--- src/rtl/tester_pkg.sv ---
// Shared types, constants and helper functions for the test-frame checker.
package tester_pkg;

  localparam int unsigned HDR_BYTES        = 34;
  localparam int unsigned KEEP_MAX         = 256;
  localparam logic [7:0]  TEST_FRAME_PROTO = 8'hFD;
  localparam logic [7:0]  TEST_FRAME_TOS   = 8'h1C;
  localparam logic [15:0] TEST_ETHER_TYPE  = 16'h0008;

  // Fields are raw little-endian views of the beat: byte 0 sits at bit 0,
  // so the last header byte is the first struct member.
  typedef struct packed {
    logic [31:0] ip_dst;
    logic [31:0] ip_src;
    logic [15:0] ip_csum;
    logic [7:0]  ip_proto;
    logic [7:0]  ip_ttl;
    logic [15:0] ip_frag;
    logic [15:0] ip_id;
    logic [15:0] ip_len;
    logic [7:0]  ip_tos;
    logic [3:0]  ip_ver;
    logic [3:0]  ip_ihl;
    logic [15:0] ether_type;
    logic [47:0] eth_src;
    logic [47:0] eth_dst;
  } frame_header_t;

  typedef struct packed {
    logic [31:0] recv_frames;
    logic [31:0] recv_bytes;
    logic [31:0] err_frames;
    logic [31:0] err_bytes;
  } port_result_t;

  typedef enum logic [1:0] {IDLE, RUN, DRAIN} checker_state_e;

  function automatic logic [15:0] lfsr16_step(input logic [15:0] x);
    return {x[0] ^ x[2] ^ x[3] ^ x[5], x[15:1]};
  endfunction

  // Trailing-ones count of keep, limited to the first n_bytes lanes.
  function automatic int unsigned ctz_keep(input logic [KEEP_MAX-1:0] keep,
                                           input int unsigned n_bytes);
    int unsigned cnt;
    logic run;
    cnt = 0;
    run = 1'b1;
    for (int unsigned i = 0; i < KEEP_MAX; i++) begin
      if (i >= n_bytes || !keep[i]) run = 1'b0;
      if (run) cnt = cnt + 1;
    end
    return cnt;
  endfunction

  // One's-complement checksum of a 20-byte IPv4 header (byte 0 at bit 0),
  // skipping the checksum word itself.
  function automatic logic [15:0] ip_hdr_csum(input logic [159:0] ip);
    logic [31:0] acc;
    acc = '0;
    for (int unsigned i = 0; i < 10; i++) begin
      if (i != 5) acc = acc + {16'h0000, ip[16*i +: 8], ip[16*i+8 +: 8]};
    end
    acc = {16'h0000, acc[15:0]} + {16'h0000, acc[31:16]};
    acc = {16'h0000, acc[15:0]} + {16'h0000, acc[31:16]};
    return ~acc[15:0];
  endfunction

endpackage

--- src/rtl/frame_checker_chan_stats.sv ---
// Per-channel statistics; expected-id tracking exists only with
// FRAME_CHECKER_SEQ_CHECK_EN defined.
module frame_checker_chan_stats
  import tester_pkg::*;
#(
  parameter int SUM_WIDTH = 16
) (
  input  logic                 clk,
  input  logic                 rst,
  input  logic                 clear,
  input  logic                 commit,
  input  logic                 ok,
  input  logic [SUM_WIDTH-1:0] bytes,
  input  logic                 first_id_valid,
  input  logic [15:0]          id,
  output port_result_t         result,
  output logic [31:0]          seq_err_frames
);

  always_ff @(posedge clk or posedge rst) begin
    if (rst) begin
      result <= '0;
    end else if (clear) begin
      result <= '0;
    end else if (commit) begin
      if (ok) begin
        result.recv_frames <= result.recv_frames + 32'd1;
        result.recv_bytes  <= result.recv_bytes + 32'(bytes);
      end else begin
        result.err_frames  <= result.err_frames + 32'd1;
        result.err_bytes   <= result.err_bytes + 32'(bytes);
      end
    end
  end

`ifdef FRAME_CHECKER_SEQ_CHECK_EN
  logic [15:0] exp_id;
  logic        exp_valid;

  always_ff @(posedge clk or posedge rst) begin
    if (rst) begin
      exp_id         <= '0;
      exp_valid      <= 1'b0;
      seq_err_frames <= '0;
    end else if (clear) begin
      exp_valid      <= 1'b0;
      seq_err_frames <= '0;
    end else if (first_id_valid) begin
      if (exp_valid && id != exp_id) seq_err_frames <= seq_err_frames + 32'd1;
      exp_id    <= lfsr16_step(id);
      exp_valid <= 1'b1;
    end
  end
`else
  logic unused_seq;
  assign unused_seq     = ^{first_id_valid, id};
  assign seq_err_frames = '0;
`endif

endmodule

--- src/rtl/frame_checker_mc.sv ---
// Multi-channel test-frame checker: drops and verifies test frames, forwards
// everything else. Optional sequence check: FRAME_CHECKER_SEQ_CHECK_EN.
module frame_checker_mc
  import tester_pkg::*;
#(
  parameter int DATA_WIDTH = 512,
  parameter int ID_WIDTH   = 3,
  parameter int N_CHAN     = 4,
  parameter int SUM_WIDTH  = 16
) (
  input  logic                            clk,
  input  logic                            rst,
  input  logic                            start,
  input  logic                            stop,
  output logic                            ready,
  output port_result_t [N_CHAN-1:0]       result,
  output logic [N_CHAN-1:0][31:0]         seq_err_frames,
  input  logic [DATA_WIDTH-1:0]           axis_s_data,
  input  logic [DATA_WIDTH/8-1:0]         axis_s_keep,
  input  logic                            axis_s_last,
  input  logic [DATA_WIDTH/8-1:0]         axis_s_user,
  input  logic [ID_WIDTH-1:0]             axis_s_id,
  input  logic                            axis_s_valid,
  output logic                            axis_s_ready,
  output logic [DATA_WIDTH-1:0]           axis_m_data,
  output logic [DATA_WIDTH/8-1:0]         axis_m_keep,
  output logic                            axis_m_last,
  output logic [DATA_WIDTH/8-1:0]         axis_m_user,
  output logic [ID_WIDTH-1:0]             axis_m_id,
  output logic                            axis_m_valid,
  input  logic                            axis_m_ready
);

  localparam int unsigned NB = DATA_WIDTH / 8;

  checker_state_e        state, state_d;
  logic                  in_frame, in_frame_d, test_q, counted_q, err_q;
  logic [ID_WIDTH-1:0]   tid_q, tid_cur;
  logic [15:0]           pat_q, pat_cur;
  logic [SUM_WIDTH-1:0]  sum_q, sum_base, sum_cur, beat_bytes;
  logic [SUM_WIDTH:0]    sum_ext;
  frame_header_t         hdr;
  logic first, detect, test_cur, counted_cur, hs;
  logic content_bad, csum_bad, bad_beat, err_cur;
  logic commit_any, first_id, clear;
  logic unused_hdr;

  assign hdr        = axis_s_data[HDR_BYTES*8-1:0];
  assign unused_hdr = ^{hdr.eth_dst, hdr.eth_src, hdr.ip_len, hdr.ip_frag,
                        hdr.ip_ttl, hdr.ip_src, hdr.ip_dst};

  assign first  = !in_frame;
  assign detect = axis_s_valid && hdr.ether_type == TEST_ETHER_TYPE &&
                  hdr.ip_ver == 4'd4 && hdr.ip_ihl == 4'd5 &&
                  hdr.ip_proto == TEST_FRAME_PROTO && hdr.ip_tos == TEST_FRAME_TOS &&
                  (32'(axis_s_id) < 32'(N_CHAN));

  assign test_cur    = first ? detect : test_q;
  assign counted_cur = first ? (state == RUN) : counted_q;
  assign tid_cur     = first ? axis_s_id : tid_q;

  assign ready        = !rst && state == IDLE;
  assign axis_s_ready = !rst && (test_cur || axis_m_ready);
  assign axis_m_valid = !rst && axis_s_valid && !test_cur;
  assign axis_m_data  = axis_s_data;
  assign axis_m_keep  = axis_s_keep;
  assign axis_m_last  = axis_s_last;
  assign axis_m_user  = axis_s_user;
  assign axis_m_id    = axis_s_id;

  assign hs      = axis_s_valid && axis_s_ready;
  assign pat_cur = first ? hdr.ip_id : lfsr16_step(pat_q);

  assign csum_bad = first &&
    (ip_hdr_csum(axis_s_data[HDR_BYTES*8-1:14*8]) != {hdr.ip_csum[7:0], hdr.ip_csum[15:8]});

  always_comb begin
    content_bad = 1'b0;
    for (int unsigned j = 0; j < NB; j++) begin
      if (axis_s_keep[j] && !(first && j < HDR_BYTES) &&
          axis_s_data[8*j +: 8] != pat_cur[8*(j%2) +: 8])
        content_bad = 1'b1;
    end
  end

  assign bad_beat = content_bad || csum_bad || (|axis_s_user);
  assign err_cur  = (first ? 1'b0 : err_q) || bad_beat;

  assign beat_bytes = SUM_WIDTH'(ctz_keep(KEEP_MAX'(axis_s_keep), NB));
  assign sum_base   = first ? '0 : sum_q;
  assign sum_ext    = {1'b0, sum_base} + {1'b0, beat_bytes};
  assign sum_cur    = sum_ext[SUM_WIDTH] ? '1 : sum_ext[SUM_WIDTH-1:0];

  assign in_frame_d = hs ? !axis_s_last : in_frame;
  assign clear      = state == IDLE && start;
  assign commit_any = hs && axis_s_last && test_cur && counted_cur && state != IDLE;
  assign first_id   = hs && first && detect && state == RUN;

  // Stop is judged against the post-beat in_frame so a stop coinciding with a
  // first or last beat still lands in the right state.
  always_comb begin
    state_d = state;
    case (state)
      IDLE:    if (start) state_d = RUN;
      RUN:     if (stop) state_d = in_frame_d ? DRAIN : IDLE;
      DRAIN:   if (hs && axis_s_last) state_d = IDLE;
      default: state_d = IDLE;
    endcase
  end

  always_ff @(posedge clk or posedge rst) begin
    if (rst) begin
      state     <= IDLE;
      in_frame  <= 1'b0;
      test_q    <= 1'b0;
      counted_q <= 1'b0;
      err_q     <= 1'b0;
      tid_q     <= '0;
      pat_q     <= '0;
      sum_q     <= '0;
    end else begin
      state <= state_d;
      if (hs) begin
        in_frame <= !axis_s_last;
        pat_q    <= pat_cur;
        sum_q    <= sum_cur;
        err_q    <= err_cur;
        if (first) begin
          tid_q     <= axis_s_id;
          test_q    <= detect;
          counted_q <= (state == RUN);
        end
      end
    end
  end

  for (genvar c = 0; c < N_CHAN; c++) begin : g_chan
    frame_checker_chan_stats #(
      .SUM_WIDTH(SUM_WIDTH)
    ) u_stats (
      .clk            (clk),
      .rst            (rst),
      .clear          (clear),
      .commit         (commit_any && tid_cur == ID_WIDTH'(c)),
      .ok             (!err_cur),
      .bytes          (sum_cur),
      .first_id_valid (first_id && axis_s_id == ID_WIDTH'(c)),
      .id             (hdr.ip_id),
      .result         (result[c]),
      .seq_err_frames (seq_err_frames[c])
    );
  end

endmodule
--- config.mk ---
export PLATFORM = ihp-sg13g2
export DESIGN_NAME = frame_checker_mc
export DESIGN_NICKNAME = d
export VERILOG_FILES = /design/src/rtl/tester_pkg.sv /design/src/rtl/frame_checker_chan_stats.sv /design/src/rtl/frame_checker_mc.sv
export SDC_FILE = /design/constraint.sdc
export NUM_CORES = 2
export LEC_CHECK = 0
export BUFFER_PORTS_ARGS = -buffer_cell sg13g2_buf_2
export CAP_MARGIN = 40
export CORE_AREA = 18 18 646 649
export DETAILED_ROUTE_END_ITERATION = 10
export DIE_AREA = 0 0 664 667
export SYNTH_ARGS = -nofsm -noshare
export SYNTH_HDL_FRONTEND = slang
export SYNTH_SLANG_ARGS = --single-unit
--- constraint.sdc ---
create_clock -name clk -period 25.5 [get_ports clk]
set_input_delay 3.825 -clock clk [delete_from_list [all_inputs] [get_ports clk]]
set_output_delay 3.825 -clock clk [all_outputs]
set_load 0.02 [all_outputs]
==> reports/metrics.csv <==
metric;value;unit
status;finished, violations left;
failing checks;fanout limit;
RSZ-0062 raised after global routing;no;
max-slew violation total from the final report;0;
Design Area, Final;107400;um^2
Max Root-Sink Buffers;3;
peak supply drop;0.001360;V
start point of the worst hold path;err_q;
initial standard-cell utilization of the core;0.2422;
I/O Pins;1937;
routability cong.;0.7151;
hold slack final;288.3;ps
number of hold-slack violations in the final timing report;0;
die width;664;um
worst hold path class;flip-flop to flip-flop;
Chip Height;667;um
sequential share of the synthesized area;0.2841;
postcts setup bufs;0;
total number of tap cells;0;
number of instances resized during post-cts repair;0;
H-tree levels;4;
gate count after technology mapping;7433;
Critical Path Fanout Max;8;
number of max-fanout violations in the final report;1;
area inside the core boundary;393700;um^2
Warnings, synthesis;1;
min cycle time layout;10250;ps
GR Util All Layers;0.1379;
portion of the clock cycle consumed by the worst path in the final layout;0.4019;
post-detailed-placement cell area;102900;um^2
DR pass1 iterations;5;
achievable clock frequency;97.57;MHz
Synth Area per Inst;12.83;um^2
number of buffers inserted during clock tree synthesis;87;
Reg2Reg Launch Point;in_frame;
clock tree from TritonCTS;done;
endpoint with the worst hold slack;err_q;
grt ovf;0;
Via-to-Cell Ratio;6.761;
post-route DRC violation count;0;
residual antenna-violating net count after detailed routing;0;
final number of setup-violating endpoints;0;
Worst path max stage delay;770;ps
area growth from synthesis to layout;12.65;%
fraction of layout instances using a drive strength above 1;0.2352;
clk_skew;27.22;ps
R2R Setup Slk;18020;ps
post-DR wirelength/cell;60.07;um
tightest slew margin relative to the limit;0.5473;
number of antenna violations at the first check in global routing;161;
max cap viols;0;
quantity of I/O buffers inserted on ports;1808;
R2R cell count;27;
clock-pin slew on the worst setup and hold paths;20;ps
pre-CTS setup slack;14860;ps
Main synth FF type;sg13g2_dfrbpq_1;
Post-Syn Area;95360;um^2
placed wire-length estimate;444.5;mm
total routed wirelength;496.8;mm
Seq cells post-synth;553;
critical path arrival;10480;ps
Power per Cell Area;36.40;nW/um^2
leading cell type in the layout, fill and taps excluded;sg13g2_buf_2;
element type at the critical path start;input port;
Clk Latency, worst-skew pair;370;ps
count of hold-fix buffers inserted at cts;0;
area of the die;442900;um^2
minimum setup slack in the final design;15250;ps
leading cell types in the layout, fill and taps excluded;sg13g2_buf_2 (1808), sg13g2_xnor2_1 (794), sg13g2_nor2_1 (715);
cell depth of the worst min-delay path;2;
pin count of the biggest net entering global routing;17;
required time of the worst setup path;25730;ps
worst reg2reg path endpoint;g_chan[0].u_stats.result[44];
CTS Root Buffer Type;sg13g2_buf_16;
CP max-delay cell;sg13g2_nor3_1;
DR vias;55920;
clock tree sinks;553;
unique cell type count in the Yosys netlist;38;
leakage power summed over all cells;18340;nW
global-route wire length before repair;622.3;mm
type of destination of the critical path;flip-flop;
total negative slack for setup checks;0;ps
number of DRC violations after detailed-routing iteration 0;4566;
Nets;8893;
FP Rows;166;
CP Class;input port to flip-flop;
cell repeated most along the worst path;sg13g2_buf_1;
actual slew at the worst max-slew pin;1135;ps
vias in the first global route;53100;
cell families after synthesis:
| kind of cell | count (synthesis) | synth area share |
|---|---|---|
| AND/OR/NAND/NOR | 2734 | 0.2608 |
| buffers and inverters | 1877 | 0.1488 |
| XOR/XNOR | 1206 | 0.1836 |
| AO/OA/AOI/OAI | 955 | 0.1023 |
| flip-flops | 553 | 0.2841 |
| multiplexers | 107 | 0.02036 |
| other | 1 | 0.00007611 |
cell usage after synthesis, types with 61 or more instances:
cell type	instances	area, um^2
sg13g2_buf_2	179	1624
sg13g2_mux2_1	107	1941
sg13g2_a21oi_1	281	2549
sg13g2_nor4_1	145	1579
sg13g2_nor3_1	170	1542
sg13g2_a22oi_1	88	954.7
sg13g2_xnor2_1	794	11530
sg13g2_inv_1	226	1230
sg13g2_or3_1	100	1270
sg13g2_and3_1	75	952.6
sg13g2_o21ai_1	370	3357
sg13g2_nand3_1	251	2277
sg13g2_a221oi_1	76	1103
sg13g2_nand4_1	281	3059
sg13g2_nand2b_1	68	616.9
sg13g2_nand2_1	462	3353
sg13g2_buf_4	61	885.4
sg13g2_xor2_1	412	5980
sg13g2_or2_1	66	598.8
sg13g2_a21o_1	135	1715
sg13g2_dfrbpq_1	553	27090
sg13g2_buf_1	1398	10150
sg13g2_nor2_1	715	5189
sg13g2_and2_1	227	2059
metal layers:
metal / track usage / wire length (um) / vias up
Metal4: 0.01616 / 30290 / 686
Metal1: - / - / 25640
Metal5: 0.01451 / 16140 / -
Metal2: 0.2458 / 184500 / 26500
Metal3: 0.2709 / 265900 / 3097
flip-flops by register name, indices dropped and copies added (netlist names):
signal / flops
g_chan.u_stats.result: 512
pat_q: 16
sum_q: 16
tid_q: 3
state: 2
counted_q: 1
err_q: 1
in_frame: 1
test_q: 1
critical path, delay by kind of cell:
kind            cells  cell delay (ps)
buf+inv             6             1170
xor+xnor            3              500
compound gates     11             2220
simple gates        9             2750
where the power goes:
| part | internal (W) | total (W) | switching (W) |
|---|---|---|---|
| clock | 0.000555 | 0.000870 | 0.000298 |
| combinational | 0.000625 | 0.00180 | 0.00118 |
| sequential | 0.00121 | 0.00124 | 0.0000212 |
worst max path at each step:
stage                      from                      endpoint  slack (ps)  depth (start not counted)
2_1_floorplan               rst                  axis_m_valid        8770                          2
3_3_place_gp     axis_s_keep[3]  g_chan[2].u_stats.result[95]       14970                         26
3_5_place_dp   axis_s_data[249]  g_chan[0].u_stats.result[44]       14860                         29
4_1_cts        axis_s_data[249]  g_chan[0].u_stats.result[30]       15340                         27
5_1_grt          axis_s_keep[3]  g_chan[2].u_stats.result[95]       14730                         26
6_report       axis_s_data[249]  g_chan[0].u_stats.result[44]       15250                         29
cell type report:
class / instances / area, um^2
tie cells: 128 / 929.0
fillers: 27260 / 286200
multi-input cells: 5002 / 54070
clock buffers: 98 / 4424
inverters: 226 / 1230
repair buffers: 2245 / 19570
flip-flops and latches: 553 / 27090
diodes: 17 / 92.53
clock inverters: 2 / 14.52
stage by stage:
step / util / power, W / instances
floorplan: - / 0.002602 / 7560
finish: 0.2729 / 0.003911 / 8271
global route: 0.2728 / 0.004067 / 8268
global placement: 0.2614 / 0.002985 / 8154
CTS: 0.2727 / 0.003854 / 8254
detailed placement: 0.2614 / 0.002998 / 8154
Power figures use the tool's default switching activity.
